--- src/rtl/cc_pkg.sv ---
// Shared definitions for the cache write-back path: FSM state encoding,
// line geometry and the AXI burst/size/response constants.
package cc_pkg;

  localparam int CC_LINE_W = 512;
  localparam int CC_BEATS  = 8;

  localparam logic [3:0] CC_AXI_LEN        = 4'd7;
  localparam logic [2:0] CC_AXI_SIZE_8B    = 3'd3;
  localparam logic [1:0] CC_AXI_BURST_INCR = 2'b01;
  localparam logic [1:0] CC_AXI_RESP_OKAY  = 2'b00;

  typedef enum logic [1:0] {
    WB_IDLE,
    WB_AW,
    WB_W,
    WB_B
  } wb_state_e;

endpackage

--- src/rtl/cc_writeback_unit.sv ---
// Victim-line write-back engine: captures one 512-bit line and issues it as a
// single 8-beat AXI INCR burst. Optional macro CC_WB_RETRY_EN re-issues the burst once on error.
module cc_writeback_unit
  import cc_pkg::*;
#(
  parameter int BEATS  = CC_BEATS,
  parameter int DATA_W = 64
) (
  input  logic                    clk,
  input  logic                    rst_n,
  input  logic                    wb_req_valid_i,
  output logic                    wb_req_ready_o,
  input  logic [31:0]             wb_addr_i,
  input  logic [BEATS*DATA_W-1:0] wb_data_i,
  output logic [31:0]             mem_awaddr_o,
  output logic [3:0]              mem_awlen_o,
  output logic [2:0]              mem_awsize_o,
  output logic [1:0]              mem_awburst_o,
  output logic                    mem_awvalid_o,
  input  logic                    mem_awready_i,
  output logic [DATA_W-1:0]       mem_wdata_o,
  output logic [DATA_W/8-1:0]     mem_wstrb_o,
  output logic                    mem_wlast_o,
  output logic                    mem_wvalid_o,
  input  logic                    mem_wready_i,
  input  logic [1:0]              mem_bresp_i,
  input  logic                    mem_bvalid_i,
  output logic                    mem_bready_o,
  output logic                    wb_done_o,
  output logic                    wb_err_o
);

  localparam int LINE_W = BEATS * DATA_W;
  localparam int CNT_W  = $clog2(BEATS);

  wb_state_e          state_reg, state_next;
  logic [CNT_W-1:0]   cnt_reg, cnt_next;
  logic [31:0]        addr_reg, addr_next;
  logic [LINE_W-1:0]  line_reg, line_next;
`ifdef CC_WB_RETRY_EN
  logic               retry_reg, retry_next;
`endif

  logic [DATA_W-1:0]  words [BEATS];
  logic               last_beat;

  genvar gi;
  generate
    for (gi = 0; gi < BEATS; gi++) begin : g_words
      assign words[gi] = line_reg[gi*DATA_W +: DATA_W];
    end
  endgenerate

  assign last_beat     = (cnt_reg == CNT_W'(BEATS - 1));
  assign mem_awaddr_o  = addr_reg;
  assign mem_awlen_o   = CC_AXI_LEN;
  assign mem_awsize_o  = CC_AXI_SIZE_8B;
  assign mem_awburst_o = CC_AXI_BURST_INCR;
  assign mem_wdata_o   = words[cnt_reg];
  assign mem_wstrb_o   = '1;

  always_ff @(posedge clk) begin
    if (!rst_n) begin
      state_reg <= WB_IDLE;
      cnt_reg   <= '0;
      addr_reg  <= '0;
      line_reg  <= '0;
`ifdef CC_WB_RETRY_EN
      retry_reg <= 1'b0;
`endif
    end else begin
      state_reg <= state_next;
      cnt_reg   <= cnt_next;
      addr_reg  <= addr_next;
      line_reg  <= line_next;
`ifdef CC_WB_RETRY_EN
      retry_reg <= retry_next;
`endif
    end
  end

  always_comb begin
    state_next     = state_reg;
    cnt_next       = cnt_reg;
    addr_next      = addr_reg;
    line_next      = line_reg;
`ifdef CC_WB_RETRY_EN
    retry_next     = retry_reg;
`endif
    wb_req_ready_o = 1'b0;
    mem_awvalid_o  = 1'b0;
    mem_wvalid_o   = 1'b0;
    mem_wlast_o    = 1'b0;
    mem_bready_o   = 1'b0;
    wb_done_o      = 1'b0;
    wb_err_o       = 1'b0;

    case (state_reg)
      WB_IDLE: begin
        wb_req_ready_o = 1'b1;
        if (wb_req_valid_i) begin
          state_next = WB_AW;
          addr_next  = wb_addr_i & 32'hFFFF_FFC0;
          line_next  = wb_data_i;
          cnt_next   = '0;
`ifdef CC_WB_RETRY_EN
          retry_next = 1'b0;
`endif
        end
      end
      WB_AW: begin
        mem_awvalid_o = 1'b1;
        if (mem_awready_i) begin
          state_next = WB_W;
          cnt_next   = '0;
        end
      end
      WB_W: begin
        mem_wvalid_o = 1'b1;
        mem_wlast_o  = last_beat;
        if (mem_wready_i) begin
          if (last_beat) begin
            state_next = WB_B;
            cnt_next   = '0;
          end else begin
            cnt_next = cnt_reg + CNT_W'(1);
          end
        end
      end
      WB_B: begin
        mem_bready_o = 1'b1;
        if (mem_bvalid_i) begin
`ifdef CC_WB_RETRY_EN
          // First error response replays the whole burst instead of finishing.
          if (mem_bresp_i != CC_AXI_RESP_OKAY && !retry_reg) begin
            state_next = WB_AW;
            retry_next = 1'b1;
          end else begin
            state_next = WB_IDLE;
            wb_done_o  = 1'b1;
            wb_err_o   = (mem_bresp_i != CC_AXI_RESP_OKAY);
          end
`else
          state_next = WB_IDLE;
          wb_done_o  = 1'b1;
          wb_err_o   = (mem_bresp_i != CC_AXI_RESP_OKAY);
`endif
        end
      end
      default: state_next = WB_IDLE;
    endcase

    // Reset silences the bus immediately, even mid-burst.
    if (!rst_n) begin
      wb_req_ready_o = 1'b0;
      mem_awvalid_o  = 1'b0;
      mem_wvalid_o   = 1'b0;
      mem_wlast_o    = 1'b0;
      mem_bready_o   = 1'b0;
      wb_done_o      = 1'b0;
      wb_err_o       = 1'b0;
    end
  end

endmodule
--- config.mk ---
export PLATFORM = ihp-sg13g2
export DESIGN_NAME = cc_writeback_unit
export DESIGN_NICKNAME = d
export VERILOG_FILES = /design/src/rtl/cc_pkg.sv /design/src/rtl/cc_writeback_unit.sv
export SDC_FILE = /design/constraint.sdc
export NUM_CORES = 1
export LEC_CHECK = 0
export BUFFER_PORTS_ARGS = -buffer_cell sg13g2_buf_2
export CAP_MARGIN = 20
export CORE_AREA = 24 24 322 325
export CTS_BUF_LIST = sg13g2_buf_8 sg13g2_buf_16
export DETAILED_ROUTE_END_ITERATION = 10
export DIE_AREA = 0 0 346 349
export GPL_ROUTABILITY_DRIVEN = 0
export PLACE_DENSITY = 0.88
export REMOVE_ABC_BUFFERS = 1
export SLEW_MARGIN = 20
export SYNTH_ARGS = -nofsm -noshare
export SYNTH_HDL_FRONTEND = slang
export SYNTH_SLANG_ARGS = --single-unit
--- constraint.sdc ---
create_clock -name clk -period 2.6 [get_ports clk]
set_input_delay 0.13 -clock clk [delete_from_list [all_inputs] [get_ports clk]]
set_output_delay 0.13 -clock clk [all_outputs]
set_load 0.01 [all_outputs]
--- ihp-sg13g2_excerpts/config.mk ---
# Excerpt of ihp-sg13g2/config.mk
# A value set with ?= is a default, which the design's own settings replace.
export DONT_USE_CELLS += \
sg13g2_lgcp_1 \
sg13g2_sighold \
sg13g2_slgcp_1 \
sg13g2_dfrbp_2
export MIN_ROUTING_LAYER    ?= Metal2
export MAX_ROUTING_LAYER    ?= Metal5
--- ihp-sg13g2_excerpts/tech.lef ---
# Excerpt of ihp-sg13g2/lef/sg13g2_tech.lef
LAYER Metal1
  TYPE ROUTING ;
  DIRECTION HORIZONTAL ;
  PITCH 0.42 ;
  WIDTH 0.16 ;
END Metal1
LAYER Metal2
  TYPE ROUTING ;
  DIRECTION VERTICAL ;
  PITCH 0.48 ;
  WIDTH 0.20 ;
END Metal2
LAYER Metal3
  TYPE ROUTING ;
  DIRECTION HORIZONTAL ;
  PITCH 0.42 ;
  WIDTH 0.20 ;
END Metal3
LAYER Metal4
  TYPE ROUTING ;
  DIRECTION VERTICAL ;
  PITCH 0.48 ;
  WIDTH 0.20 ;
END Metal4
LAYER Metal5
  TYPE ROUTING ;
  DIRECTION HORIZONTAL ;
  PITCH 0.42 ;
  WIDTH 0.20 ;
END Metal5
# Excerpt of ihp-sg13g2/lef/sg13g2_stdcell.lef
SITE CoreSite
  CLASS CORE ;
  SIZE 0.48 BY 3.78 ;
END CoreSite
--- ihp-sg13g2_excerpts/setRC.tcl ---
# Excerpt of ihp-sg13g2/setRC.tcl
# Resistance in kohm and capacitance in pF, per um of wire. Final timing uses extracted values instead.
set_layer_rc -layer Metal2 -resistance 2.53519E-03 -capacitance 1.69121E-04
set_layer_rc -layer Metal3 -resistance 1.54329E-03 -capacitance 1.82832E-04
set_layer_rc -layer Metal4 -resistance 6.31424E-04 -capacitance 1.66454E-04
set_layer_rc -layer Metal5 -resistance 6.84051E-04 -capacitance 8.57431E-05
set_wire_rc -signal -resistance 2.07259E-03 -capacitance 1.73072E-04
set_wire_rc -clock -resistance 2.48603E-03 -capacitance 1.44812E-04
--- ihp-sg13g2_excerpts/cells.lib ---
/* Parts of the Liberty data used for synthesis and timing (excerpt, values as in the source). It
   holds, for a selection of cell families, the type with the most instances after synthesis of the
   first run. It also covers part of the worst setup path after synthesis of the first run. Delay
   tables are given for some arcs of that path. Further tables are examples, with their first few
   index points only. Everything else is left out. */
/* ihp-sg13g2/lib/sg13g2_stdcell_typ_1p20V_25C.lib */
library (sg13g2_stdcell_typ_1p20V_25C) {
  delay_model : table_lookup;
  capacitive_load_unit (1,pf);
  leakage_power_unit : "1pW";
  time_unit : "1ns";
  voltage_unit : "1V";
  nom_temperature : 25;
  nom_voltage : 1.2;
  operating_conditions (sg13g2_stdcell_typ_1p20V_25C) {
    process : 1;
    temperature : 25;
    voltage : 1.2;
  }
  lu_table_template (TIMING_DELAY_7x7ds1) {
    variable_1 : input_net_transition;
    variable_2 : total_output_net_capacitance;
  }
  power_lut_template (passive_POWER_7x1ds1) {
    variable_1 : input_transition_time;
  }
  cell (sg13g2_a21oi_1) {
    area : 9.072;
    cell_leakage_power : 114.477;
    pin (Y) {
      direction : "output";
      function : "!((A1*A2)+B1)";
      max_capacitance : 0.3;
    }
    pin (A1) {
      direction : "input";
      capacitance : 0.00301392;
      rise_capacitance : 0.00298592;
      fall_capacitance : 0.00304192;
    }
    pin (A2) {
      direction : "input";
      capacitance : 0.00304949;
      rise_capacitance : 0.00309582;
      fall_capacitance : 0.00300316;
    }
    pin (B1) {
      direction : "input";
      capacitance : 0.00287829;
      rise_capacitance : 0.0029488;
      fall_capacitance : 0.00280779;
    }
  }
  cell (sg13g2_buf_4) {
    area : 14.5152;
    pin (X) {
      direction : "output";
      function : "A";
      max_capacitance : 1.2;
      timing () {
        related_pin : "A";
        timing_sense : positive_unate;
        timing_type : combinational;
        cell_rise (TIMING_DELAY_7x7ds1) {
          index_1 ("0.0186, 0.0966, 0.174, 0.3294, 0.6408, 1.263, 2.5074");
          index_2 ("0.001, 0.0936, 0.156, 0.2592, 0.432, 0.72, 1.2");
          values ( \
            "0.0708627, 0.146472, 0.190494, 0.262318, 0.382614, 0.582578, 0.915767", \
            "0.112562, 0.189354, 0.233147, 0.305124, 0.425221, 0.625319, 0.958699", \
            "0.142069, 0.221334, 0.264958, 0.336668, 0.456993, 0.657009, 0.989728", \
            "0.186016, 0.270647, 0.313167, 0.384914, 0.504516, 0.704125, 1.03711", \
            "0.250398, 0.343617, 0.387176, 0.458528, 0.576566, 0.774763, 1.10751", \
            "0.343592, 0.452729, 0.497676, 0.567669, 0.685707, 0.882699, 1.21466", \
            "0.476174, 0.609273, 0.659483, 0.731131, 0.84833, 1.04444, 1.3752" \
          );
        }
      }
    }
    pin (A) {
      direction : "input";
      capacitance : 0.00370215;
      rise_capacitance : 0.0038592;
      fall_capacitance : 0.00354511;
    }
  }
  cell (sg13g2_dfrbpq_1) {
    area : 48.9888;
    cell_leakage_power : 510.516;
    pin (Q) {
      direction : "output";
      function : "IQ";
      max_capacitance : 0.3;
      timing () {
        related_pin : "CLK";
        timing_sense : non_unate;
        timing_type : rising_edge;
        cell_rise (TIMING_DELAY_7x7ds1) {
          index_1 ("0.0186, 0.0966, 0.174, 0.3294, 0.6408, 1.263, 2.5074");
          index_2 ("0.001, 0.0234, 0.039, 0.0648, 0.108, 0.18, 0.3");
          values ( \
            "0.156312, 0.221556, 0.264872, 0.336742, 0.456284, 0.655461, 0.98727", \
            "0.193883, 0.259702, 0.303134, 0.374646, 0.494267, 0.693571, 1.02603", \
            "0.219552, 0.28525, 0.328671, 0.400172, 0.519756, 0.718981, 1.05283", \
            "0.258003, 0.323679, 0.367198, 0.438686, 0.558207, 0.75734, 1.0894", \
            "0.313349, 0.378983, 0.422406, 0.494019, 0.613563, 0.812697, 1.14462", \
            "0.389671, 0.455303, 0.498808, 0.570266, 0.689911, 0.889149, 1.22102", \
            "0.492522, 0.55849, 0.601935, 0.673454, 0.793027, 0.992345, 1.32417" \
          );
        }
      }
    }
    pin (CLK) {
      direction : "input";
      capacitance : 0.00276968;
      rise_capacitance : 0.00296935;
      fall_capacitance : 0.00253673;
      internal_power () {
        rise_power (passive_POWER_7x1ds1) {
          index_1 ("0.0186, 0.0966, 0.174");
          values ( \
            "0.0110468, 0.0106605, 0.0106869" \
          );
        }
      }
    }
    pin (D) {
      direction : "input";
      capacitance : 0.00141962;
      rise_capacitance : 0.00140953;
      fall_capacitance : 0.00142972;
    }
    pin (RESET_B) {
      direction : "input";
      capacitance : 0.00508666;
      rise_capacitance : 0.00509659;
      fall_capacitance : 0.00507838;
    }
    ff (IQ,IQN) {
      clear : "RESET_B'";
      clocked_on : "CLK";
      next_state : "D";
    }
  }
  cell (sg13g2_mux2_1) {
    area : 18.144;
    pin (X) {
      direction : "output";
      function : "(!S*A0)+(S*A1)";
      max_capacitance : 0.3;
      timing () {
        related_pin : "A1";
        timing_sense : positive_unate;
        timing_type : combinational;
        cell_fall (TIMING_DELAY_7x7ds1) {
          index_1 ("0.0186, 0.0966, 0.174, 0.3294, 0.6408, 1.263, 2.5074");
          index_2 ("0.001, 0.0234, 0.039, 0.0648, 0.108, 0.18, 0.3");
          values ( \
            "0.0969935, 0.171768, 0.209285, 0.267736, 0.364094, 0.52397, 0.790293", \
            "0.128675, 0.204437, 0.242149, 0.300674, 0.397011, 0.557194, 0.823168", \
            "0.152699, 0.230586, 0.268573, 0.327502, 0.423945, 0.58401, 0.850178", \
            "0.188545, 0.271794, 0.310339, 0.370033, 0.467021, 0.627078, 0.893433", \
            "0.239042, 0.332715, 0.372456, 0.432614, 0.529993, 0.690466, 0.957403", \
            "0.306832, 0.41617, 0.459313, 0.521213, 0.618894, 0.779639, 1.04617", \
            "0.400154, 0.532625, 0.581955, 0.649399, 0.748703, 0.910653, 1.17651" \
          );
        }
      }
    }
    pin (A0) {
      direction : "input";
      capacitance : 0.00278055;
      rise_capacitance : 0.00282301;
      fall_capacitance : 0.00273808;
    }
    pin (A1) {
      direction : "input";
      capacitance : 0.00288461;
      rise_capacitance : 0.0029269;
      fall_capacitance : 0.00284232;
    }
    pin (S) {
      direction : "input";
      capacitance : 0.00505031;
      rise_capacitance : 0.00509659;
      fall_capacitance : 0.00500403;
    }
  }
  cell (sg13g2_nand3_1) {
    area : 9.072;
    cell_leakage_power : 87.1848;
    pin (Y) {
      direction : "output";
      function : "!(A*B*C)";
      max_capacitance : 0.3;
    }
    pin (A) {
      direction : "input";
      capacitance : 0.00287977;
      rise_capacitance : 0.00291574;
      fall_capacitance : 0.0028438;
    }
    pin (B) {
      direction : "input";
      capacitance : 0.00300949;
      rise_capacitance : 0.00311491;
      fall_capacitance : 0.00290407;
    }
    pin (C) {
      direction : "input";
      capacitance : 0.00297917;
      rise_capacitance : 0.00310025;
      fall_capacitance : 0.00285809;
    }
  }
}
# [Yosys cells after proc, flatten, opt, wreduce, memory -nomap -nowiden]
# Cells that the tools add are included.
# Widths: inputs -> output; s select.
[totals] regBits=543 latchBits=0 mem_bits_rw=0 rom_bits=0 in_bits=552 elab_cells=52 mem_count=0
[classes] n_addsub=1 mul=0 div=0 n_lt_le_gt_ge=1 eq_ne=9 shifts=0 muxes=30 bitwise=1 n_reduce_logical=6
[op_table] cell="$bmux 64 s3" n=1
[op_table] cell="$mux 64" n=2
[op_table] cell="$mux 1" n=16
[op_table] cell="$mux 3" n=4
[op_table] cell="$mux 2" n=5
[op_table] cell="$ne 2x2->1 const B" n=5
[op_table] cell="$pmux 3 s3" n=1
[op_table] cell="$pmux 2 s4" n=1
[op_table] cell="$reduce_and 5->1" n=1
[op_table] cell="$eq 2x2->1 const B" n=2
[op_table] cell="$ge 4x4->1 const B" n=1
[op_table] cell="$not 3->4" n=1
[op_table] cell="$reduce_and 4->1" n=1
[op_table] cell="$add 3x1->3 const B" n=1
[op_table] cell="$eq 3x3->1 const B" n=1
[op_table] cell="$reduce_bool 3->1" n=1
[op_table] cell="$eq 2x1->1 const B" n=1
[op_table] cell="$logic_not 2->1" n=1
[op_table] cell="$reduce_and 2->1" n=1
[op_table] cell="$reduce_bool 2->1" n=1

# [Logic depth before layout (Yosys ltp)]
# Gate-level depths: netlist of the first run.
[depth] depth_word=4 ltp_mapped=8

# [Worst setup path after synthesis of the first run]
# OpenSTA, ideal clock, no wires.
[synth_path] kind="reg-to-output" startpoint="reg cnt_reg[0]" endpoint="out mem_wdata_o[0]" arrival_ns=0.860 t_required_ns=2.470 path_slack_ns=1.610 path_stages_with_launch=6 cell_sequence="dfrbpq_1 buf_8 buf_4 buf_8 mux4_1 mux2_1"
[synth_via] elab_chain_cells=4
[synth_rtl] item="start, declared" line="cc_writeback_unit.sv:37" rtl="logic [CNT_W-1:0] cnt_reg, cnt_next;"
[synth_rtl] item="start signal, assigned" line="cc_writeback_unit.sv:73" rtl="cnt_reg <= cnt_next;"
[synth_rtl] item="$not 3->4 (implied by the code)" line="cc_writeback_unit.sv:59" rtl="assign mem_wdata_o = words[cnt_reg];"
[synth_rtl] item="$bmux 64 s3" line="cc_writeback_unit.sv:59"
[synth_rtl] item="$mux 64 (implied by the code) (2 in a row)" line="cc_writeback_unit.sv:59"
[synth_rtl] item="end, declared" line="cc_writeback_unit.sv:21" rtl="output logic [DATA_W-1:0] mem_wdata_o,"
# Every way passes these cells. The select of a mux whose other input is x is not followed.

# [Final worst setup path of the first run]
[layout_path] startpoint="reg cnt_reg[0]" endpoint="out mem_wdata_o[24]"
# Same word-level chain as after synthesis.

# [Cells and area after synthesis of the first run, for the excerpt's cell types]
[synth_cells_by_type] cell="dfrbpq_1" n=543 area_um2=26600.9
[synth_cells_by_type] cell="a21oi_1" n=541 area_um2=4908.0
[synth_cells_by_type] cell="nand3_1" n=541 area_um2=4908.0
[synth_cells_by_type] cell="mux2_1" n=66 area_um2=1197.5
[synth_cells_by_type] cell="buf_4" n=64 area_um2=929.0
[synth_cells_by_type] cell="types not in the excerpt (22)" n=1006 area_um2=14214.0
[synth_cells_by_type] cell="total" n=2761 area_um2=52757.3

# [Slew, load and delay along the worst setup path after synthesis of the first run]
# OpenSTA, ideal clock, no wires.
[synth_path_start] kind="reg-to-output" launch_clk_at_ns=0.0000
[synth_path_arcs] cell="dfrbpq_1" arc="CLK to Q" edges="rise to rise" in_slew_ns=0.0000 load_cap_pF=0.0087 arc_delay_ns=0.1698
[synth_path_arcs] cell="buf_8" arc="A to X" edges="rise to rise" in_slew_ns=0.0467 load_cap_pF=0.0224 arc_delay_ns=0.0779
[synth_path_arcs] cell="buf_4" arc="A to X" edges="rise to rise" in_slew_ns=0.0260 load_cap_pF=0.0664 arc_delay_ns=0.1282
[synth_path_arcs] cell="buf_8" arc="A to X" edges="rise to rise" in_slew_ns=0.0812 load_cap_pF=0.0983 arc_delay_ns=0.1248
[synth_path_arcs] cell="mux4_1" arc="S0 to X" edges="rise to fall" in_slew_ns=0.0632 load_cap_pF=0.0028 arc_delay_ns=0.2241
[synth_path_arcs] cell="mux2_1" arc="A1 to X" edges="fall to fall" in_slew_ns=0.0381 load_cap_pF=0.0100 arc_delay_ns=0.1350
[synth_capture] arrival_ns=0.8599 t_required_ns=2.4700 path_slack_ns=1.6101

==> impl_metrics.toml, run 1 <==
[timing]
drv_fanout = 1
setup_viol = 0
hold_violations = 0
fmax_mhz = 450.8
skew_ns = 0.01501
finalMaxSlewViolations = 0
fin_crit_sh_pct = 85.31
worst_pin_slew_ns = 0.4832
fin_ws_ns = 0.3818
rsz0062_at_grt = "false"
finalCriticalPeriod_ns = 2.218
relSlewSlack_pct = 80.73
fin_hold_ws_ns = 0.02781

[critical_path]
ff2ff_setup_slack_ns = 0.43
cp-start-kind = "flip-flop"
crit_buf_inv = 4
crit_type = "flip-flop to primary output"
cp_top_family = "buffers and inverters"
arrival_ns = 2.09
crit_chain = "buf_4, buf_8, buf_1, mux4_1, mux2_1, buf_2"
critPathMaxFanout = 8
slowest_delay_ns = 0.39
critPathCaptureType = "primary output"
slowest_stage = "dfrbpq_1"
crit_required_ns = 2.47

[grt]
grt_util_metal3_pct = 25.73
grt_pass1_vias = 33000
busiest_layer = "Metal2"
grt_util_metal4_pct = 9.089
track_usage_pct = 21.55
overflow = 0
grt_antenna_before_repair = 2
grt_pass1_wl_um = 291900
grt_max_degree = 17
grtUsagemetal2_pct = 55.37

[detailed_routing]
drtAntennaViolNets = 0
metal2_length_um = 93010
firstDrtPassIters = 5
drtIter0Drc = 5520
via_per_inst = 7.657
metal3_length_um = 73620
vias = 36150
wl_per_cell_um = 45.13
route.detailed.drc = 0
metal4_length_um = 45390
drt_wl_total_um = 213100

[logic_synthesis]
synth.cell_area_um2 = 52760
ys_seq_area_share_pct = 50.42
ys_warn_count = 1
avgSynthCellArea_um2 = 19.11
synth.largest_area_cell = "dfrbpq_1"
netlist_instances = 2761
synth_cell_types = 27
synth_top_area_share_pct = 50.42
synth_area_leaders = "dfrbpq_1, a21oi_1, nand3_1"
synth_seq_cells = 543

[placement]
dp.cells = 4124
preCtsSetupSlack_ns = 0.6685
hpwl_um = 109300
portBuffers = 642

[die]
die_y_um = 349
tap_cells = 0
core_area_um2 = 87740
die-area_um2 = 120800
io_pins = 672
num_rows = 78
die_w_um = 346
initial_core_util_pct = 60.13

[clocking]
root_buffer = "buf_16"
cts.reportedPaths.clkPinSlew_ns = 0.03
postCtsSetupBuffers = 0
clk-insertion-delay-late_ns = 0.34
cts_tree = "done"
hold_buffers = 496
h-tree-depth = 4
cts_buffer_depth = 3
cts_inserted_buffers = 85
clock-sinks = 543
cts-resized-gates = 0

[final_layout]
synthToLayoutAreaGrowth_pct = 40.63
multiInputGateArea_um2 = 21080
stdcell_count = 4722
n_fill_cell = 2168
seqCellArea_um2 = 26600
final_util_pct = 84.56
nets = 5261
drive_gt1_share_pct = 16.29
largest_reg_flops = 512

[power_and_ir_drop]
p_int_mw = 18.70
pwr-share-seq_pct = 52.2
power_density_nw_per_um2 = 317.8
power_switching_share_pct = 20.68
power.total_mw = 23.58
vdd_drop_max_uv = 6940
p_leak_nw = 1674
p_switching_mw = 4.875
pwr-share-comb_pct = 12.5
clkPwrFrac_pct = 35.4

[min_path]
hp-class = "primary input to flip-flop"

[status]
violations = "fanout limit"
run_status = "finished with violations"

[job]
drv_cap = 0
synthesized netlist by cell type, drive strengths merged:
library cell,instances
or4,1
nand3,541
tielo,1
and2,2
nand3b,1
nor3,3
inv,2
tiehi,1
a21oi,541
a221oi,1
nor2,1
and3,4
mux2,66
nand4,6
buf,370
a21o,1
mux4,128
nand2b,2
dfrbpq,543
nand2,2
o21ai,538
nor2b,6
stage by stage:
step	area [um^2]	TNS, ns
after CTS	74150	0
after global routing	74190	0
after floorplan	51810	-6060.27
after detailed placement	61640	0
final	74190	0
after global placement	61640	0
logic make-up (layout without fill, tap and decap cells):
group                  Yosys count  count (layout)  synth area share, %
multiplexers                   194             194                11.51
buffers and inverters          372            1767                9.592
other                            2             568              0.02751
AO/OA/AOI/OAI                 1081            1081                18.61
flip-flops                     543             543                50.42
AND/OR/NAND/NOR                569             569                9.839
routing by layer:
metal | vias up | part of all wire, %
Metal5 | - | 0.50
Metal4 | 152 | 21
Metal3 | 4671 | 35
Metal2 | 17180 | 44
Metal1 | 14150 | -
cell type report:
class	instances	area share [%]
flip-flops and latches	543	35.85
multi-input cells	1844	28.41
repair buffers	1667	24.22
clock buffers	97	5.930
tie cells	566	5.537
inverters	2	0.02446
diodes	2	0.01467
clock inverters	1	0.007337
path summary, 6_finish.rpt:
path                                    start              end  cells past startpoint
worst max-delay path               cnt_reg[0]  mem_wdata_o[24]                      6
worst min-delay path            wb_data_i[22]     line_reg[22]                      3
worst max register to register   state_reg[1]    line_reg[148]                      8
worst min register to register  line_reg[413]    line_reg[413]                      2
worst reg2reg max path: stages, from the launching register on:
cell and delay, ns:
dfrbpq_1 0.35, buf_1 0.20, buf_1 0.19, buf_1 0.27, buf_1 0.22, buf_1 0.24, buf_1 0.25, o21ai_1 0.18
a21oi_1 0.13
cells in the final DEF (no fill, tap or decap), drive strengths merged, types with 3 or more instances in the layout:
master,Yosys,final
mux4,128,128
a21oi,541,541
buf,370,1266
dlygate4sd3,0,498
o21ai,538,538
and3,4,4
nor2b,6,6
mux2,66,66
tielo,1,9
nand3,541,541
dfrbpq,543,543
inv,2,3
nand4,6,6
nor3,3,3
tiehi,1,557
power by group through the flow:
stage	logic, mW	clock network (mW)	registers [mW]
finish	2.94	8.34	12.3
CTS	2.57	8.02	12.2
detailed placement	2.05	0	12.3
global placement	1.98	0	12.3
global route	3.07	8.50	12.3
floorplan	1.68	0	12.3
(Power assumes the default switching activity.)
==> run 2, diff against run 1 <==
Settings changed: CORE_AREA 24 24 322 325 to 24 24 335 338, DIE_AREA 0 0 346 349 to 0 0 359 362, PLACE_DENSITY 0.88 to 0.81.
==> run 2 against run 1 <==
  * The flow still finishes with violations (fanout limit)
  * Hold slack improved by 0.0076 ns
  * Die area increased by 7.6%
  * Clock skew decreased by 0.0042 ns
  * Final area about the same
  * First-iteration DRC count decreased by 27%
  * Sequential power about the same
  * Worst setup slack improved by 0.040 ns
  * Critical endpoint is now mem_wdata_o[36]
  * Sequential share of layout area about the same
  * Register-to-register slack improved by 0.04 ns
  * Critical path depth decreased by 1
  * Maximum frequency increased by 1.8%
==> impl_metrics.toml, run 2 (synthesis results as in run 1) <==
[power_and_ir_drop]
p_leak_nw = 2137
vdd_drop_max_uv = 9744
power_density_nw_per_um2 = 314.7

[die]
io_pins = 672
die_y_um = 362
num_rows = 82
tap_cells = 0
die_w_um = 359
die-area_um2 = 130000
initial_core_util_pct = 54.81
core_area_um2 = 96260

[timing]
worst_pin_slew_ns = 0.5170
fin_crit_sh_pct = 83.77
finalCriticalPeriod_ns = 2.178
hold_violations = 0
rsz0062_at_grt = "false"
drv_fanout = 1
finalMaxSlewViolations = 0
fmax_mhz = 459.1
setup_viol = 0
skew_ns = 0.01081
relSlewSlack_pct = 79.38

[clocking]
cts_inserted_buffers = 85
root_buffer = "buf_16"
cts.reportedPaths.clkPinSlew_ns = 0.02
cts_tree = "done"
clock-sinks = 543
h-tree-depth = 4
hold_buffers = 501
cts-resized-gates = 0
cts_buffer_depth = 3
clk-insertion-delay-late_ns = 0.34
postCtsSetupBuffers = 0

[detailed_routing]
metal2_length_um = 84040
metal4_length_um = 24930
vias = 33780
firstDrtPassIters = 5
via_per_inst = 7.142
wl_per_cell_um = 40.92
route.detailed.drc = 0
metal3_length_um = 82290
drtAntennaViolNets = 0
top_layer_used = "Metal5"
drtIter0Drc = 4006
drt_wl_total_um = 193500

[final_layout]
drive_gt1_share_pct = 16.13
largest_reg_flops = 512
synthToLayoutAreaGrowth_pct = 40.60
layout_commonest_cell = "buf_2"
layout_common_cells = "buf_2, tiehi, dfrbpq_1, nand3_1, a21oi_1"
final_util_pct = 77.06
n_fill_cell = 3152
stdcell_count = 4729
nets = 5270
diodes = 0

[critical_path]
ff2ff_setup_slack_ns = 0.47
crit_required_ns = 2.47
crit_type = "flip-flop to primary output"
critPathCaptureType = "primary output"
r2r_start = "state_reg[0]"
reg2regPathDepth = 8
arrival_ns = 2.05
critPathMaxFanout = 8
cp-start-kind = "flip-flop"
timing.rr.end = "line_reg[338]"

[min_path]
hold_start = "wb_data_i[98]"
whs_endpoint = "line_reg[98]"
hp-class = "primary input to flip-flop"
hold-path-cell-count = 3

[status]
violations = "fanout limit"
run_status = "finished with violations"

[grt]
grt_pass1_vias = 31680
overflow = 0
track_usage_pct = 17.94
grt_max_degree = 17
grt_pass1_wl_um = 264700
grt_antenna_before_repair = 0

[placement]
portBuffers = 642
hpwl_um = 110100
dp.cells = 4127

[job]
drv_cap = 0
-- run 2: per-layer routing --
| layer | vias up | track usage (%) |
|---|---|---|
| Metal4 | 199 | 2.667 |
| Metal1 | 14170 | - |
| Metal5 | - | 0.5164 |
| Metal2 | 16080 | 42.44 |
| Metal3 | 3332 | 27.67 |
-- run 2: worst max-delay path, stage by stage (launching register included) --
cell      delay [ns]
dfrbpq_1        0.24
buf_1           0.31
buf_1           0.47
mux4_1          0.40
mux2_1          0.18
buf_2           0.11
-- run 2: how the worst max path moves through the flow --
stage,start,end,slack (ns),cells past startpoint
4_1_cts,cnt_reg[0],mem_wdata_o[24],0.52,5
3_5_place_dp,wb_req_valid_i,line_reg[391],0.80,8
5_1_grt,cnt_reg[0],mem_wdata_o[36],0.30,5
3_3_place_gp,wb_req_valid_i,line_reg[455],0.85,8
2_1_floorplan,state_reg[1],mem_wlast_o,-11.37,3
6_report,cnt_reg[0],mem_wdata_o[36],0.42,5
-- run 2: layout make-up --
class                           instances  area, um^2  area share (%)
Sequential cell                       543       26600           35.86
Multi-Input combinational cell       1844       21080           28.42
Timing Repair Buffer                 1676       17960           24.21
Clock buffer                           97        4400           5.932
Tie cell                              566        4108           5.538
Inverter                                2       18.14         0.02446
Clock inverter                          1       5.443        0.007338
-- run 2: power by group --
part           total [mW]  internal [mW]  switching [mW]
Sequential           12.3           12.0           0.247
Combinational        2.87           1.27            1.60
Clock                8.22           5.42            2.80
Total                23.3           18.7            4.64
-- run 2: through the flow --
stage	area [um^2]	TNS, ns	setup slack [ns]	hold slack [ns]	total power, mW
2_1_floorplan	51810	-6060.27	-11.37	0.2439	13.99
3_3_place_gp	61540	0	0.8510	0.2933	14.26
3_5_place_dp	61540	0	0.8009	0.2974	14.33
4_1_cts	74130	0	0.5191	0.0003340	22.78
5_1_grt	74170	0	0.3025	-0.005528	23.76
6_report	74170	0	0.4220	0.03538	23.34
==> run 3, diff against run 2 <==
Settings changed: ABC_AREA set to 1, CORE_AREA 24 24 335 338 to 24 24 344 347, DIE_AREA 0 0 359 362 to 0 0 368 371, PLACE_DENSITY 0.81 to 0.78.
Clock period 2.6 ns to 1.85 ns, I/O delays scaled along.
==> run 3 against run 2 <==
  * The run still ends with fanout limit unresolved
  * Register-to-register slack got worse by 0.19 ns
  * Sequential cell count did not move
  * Worst setup slack got worse by 0.32 ns
  * Synthesized area fell by 4.1%
  * Critical endpoint is now mem_wdata_o[21]
  * Largest cell class unchanged
==> impl_metrics.toml, run 3 <==
[status]
run_status = "finished with violations"
violations = "fanout limit"

[die]
io_pins = 672
die_w_um = 368
die_y_um = 371
tap_cells = 0
num_rows = 84
core_area_um2 = 101500
die-area_um2 = 136500
initial_core_util_pct = 49.86

[detailed_routing]
drtIter0Drc = 2887
vias = 30820
drtAntennaViolNets = 0
drt_wl_total_um = 164400
firstDrtPassIters = 5
via_per_inst = 6.050
wl_per_cell_um = 32.28
route.detailed.drc = 0

[power_and_ir_drop]
p_switching_mw = 10.98
vdd_drop_max_uv = 14200
clkPwrFrac_pct = 26.9
p_int_mw = 31.59
p_leak_nw = 2562
pwr-share-comb_pct = 23.3
power.total_mw = 42.57
power_density_nw_per_um2 = 593.8
pwr-share-seq_pct = 49.8
power_switching_share_pct = 25.79

[timing]
relSlewSlack_pct = 89.23
fmax_mhz = 571.0
finalCriticalPeriod_ns = 1.751
drv_fanout = 1
fin_hold_ws_ns = 0.03466
setup_viol = 0
skew_ns = 0.009376
fin_crit_sh_pct = 94.67
fin_ws_ns = 0.09857
worst_pin_slew_ns = 0.2701
rsz0062_at_grt = "true"
hold_violations = 0
finalMaxSlewViolations = 0

[final_layout]
nets = 5635
final_area_um2 = 71690
largest_reg_flops = 512
layout_common_cells = "buf_2, o21ai_1, a21oi_1, tiehi, inv_1"
diodes = 0
layout_commonest_cell = "buf_2"
synthToLayoutAreaGrowth_pct = 41.65
n_fill_cell = 4094
drive_gt1_share_pct = 16.33

[clocking]
clk-insertion-delay-late_ns = 0.34
cts_tree = "done"
cts_inserted_buffers = 85
h-tree-depth = 4
clock-sinks = 543
root_buffer = "buf_16"
cts_buffer_depth = 3
cts.reportedPaths.clkPinSlew_ns = 0.02

[critical_path]
cp-start-kind = "flip-flop"
crit_chain = "nand2_2, buf_8, buf_2, buf_1, nor2_1, nor3_1, a22oi_1, buf_2"
critPathMaxFanout = 8
crit_start = "cnt_reg[1]"
reg2regPathDepth = 9
arrival_ns = 1.66
slowest_stage = "dfrbpq_1"
cp_top_family = "buffers and inverters"
crit_end = "mem_wdata_o[21]"
critPathCaptureType = "primary output"
timing.rr.end = "line_reg[213]"
r2r_start = "state_reg[1]"
slowest_delay_ns = 0.23
ff2ff_setup_slack_ns = 0.28
crit_type = "flip-flop to primary output"
crit_required_ns = 1.76
crit_top_cell = "buf_2"
cp.depth = 8
crit_buf_inv = 4

[grt]
grt_max_degree = 17
overflow = 0
grt_pass1_wl_um = 235300
track_usage_pct = 15.12
grt_pass1_vias = 29680
grt_antenna_before_repair = 0

[placement]
place_area_um2 = 58820
hpwl_um = 104700
portBuffers = 642
preCtsSetupSlack_ns = 0.2337

[logic_synthesis]
avgSynthCellArea_um2 = 16.13
synth_seq_cells = 543
ys_warn_count = 1
synth_top_area_share_pct = 52.56
synthFlopType = "dfrbpq_1"
netlist_instances = 3137
synth_area_leaders = "dfrbpq_1, a21oi_1, o21ai_1"
synth_cell_types = 24
synth.cell_area_um2 = 50610
synth.largest_area_cell = "dfrbpq_1"
ys_seq_area_share_pct = 52.56
synthTopCellsByCount = "a21oi_1, o21ai_1, inv_1"

[min_path]
hp-class = "primary input to flip-flop"

[job]
drv_cap = 0
-- run 3: changes by cell type in the layout (fill, tap and decap cells not counted), sizes merged, moves of 8 or more --
cell	change
a21oi	+158
a221oi	+40
a22oi	+36
buf	-93
dlygate4sd3	+8
inv	+548
mux2	-66
mux4	-128
nand2	+27
nand3	-531
nor2	+141
nor3	+78
o21ai	+161
-- run 3: layout make-up --
type                    instances  area (um^2)  area share, %
flip-flops and latches        543        26600          37.11
tie cells                     566         4108          5.730
clock inverters                 1        5.443       0.007592
clock buffers                  97         4400          6.137
repair buffers               1591        17700          24.69
multi-input cells            1746        15860          22.13
inverters                     550         3014          4.204
-- run 3: kinds of logic (layout without fill, tap and decap cells) --
group | count (synthesis) | count (layout) | share of synthesized area [%]
simple gates | 271 | 271 | 4.309
flops | 543 | 543 | 52.56
other cells | 2 | 566 | 0.02868
compound gates | 1475 | 1475 | 27.01
buf+inv | 846 | 2239 | 16.09
-- run 3: per-layer routing --
metal	wire length (um)	share of wire, %	global-route usage, %
Metal2	78870	48	37.61
Metal3	67140	41	22.17
Metal4	17720	11	2.550
Metal5	692	0.42	0.04205
-- run 3: metrics by stage --
step	setup TNS (ns)	utilization, %	std cells
floorplan	-3870.60	-	3405
global placement	0	57.94	4480
detailed placement	0	57.94	4480
CTS	0	70.43	5084
global route	-0.02890	70.63	5094
finish	0	70.63	5094
-- run 3: power by group through the flow --
stage | combinational, mW | sequential, mW | clock, mW
final | 9.92 | 21.2 | 11.5
after global routing | 10.8 | 21.3 | 11.8
after CTS | 9.23 | 21.1 | 11.3
after detailed placement | 8.47 | 21.2 | 0
after global placement | 8.24 | 21.1 | 0
after floorplan | 3.11 | 18.0 | 0
-- run 3: repair_timing --
item,4_1_cts,5_1_grt
pin swaps,0,2
gates cloned,0,0
setup endpoints to repair,17,47
resized for setup,6,28
hold endpoints to repair,506,6
hold buffers,506,6
setup buffers,0,4
-- run 3: worst min-delay path, delay by kind of cell --
family	cells	cell delay, ns
buffers and inverters	1	0.06
AOI/OAI and AO/OA	2	0.15
-- run 3: worst min-delay path by stage --
stage	startpoint	to	slack, ns	cells past startpoint
finish	wb_data_i[51]	line_reg[51]	0.03	3
global placement	mem_awaddr_o[19]	mem_awaddr_o[19]	0.27	2
detailed placement	mem_awaddr_o[15]	mem_awaddr_o[15]	0.28	2
global route	wb_req_valid_i	state_reg[1]	0.001	5
floorplan	rst_n	cnt_reg[0]	0.18	2
CTS	wb_data_i[219]	line_reg[219]	0.0001	3
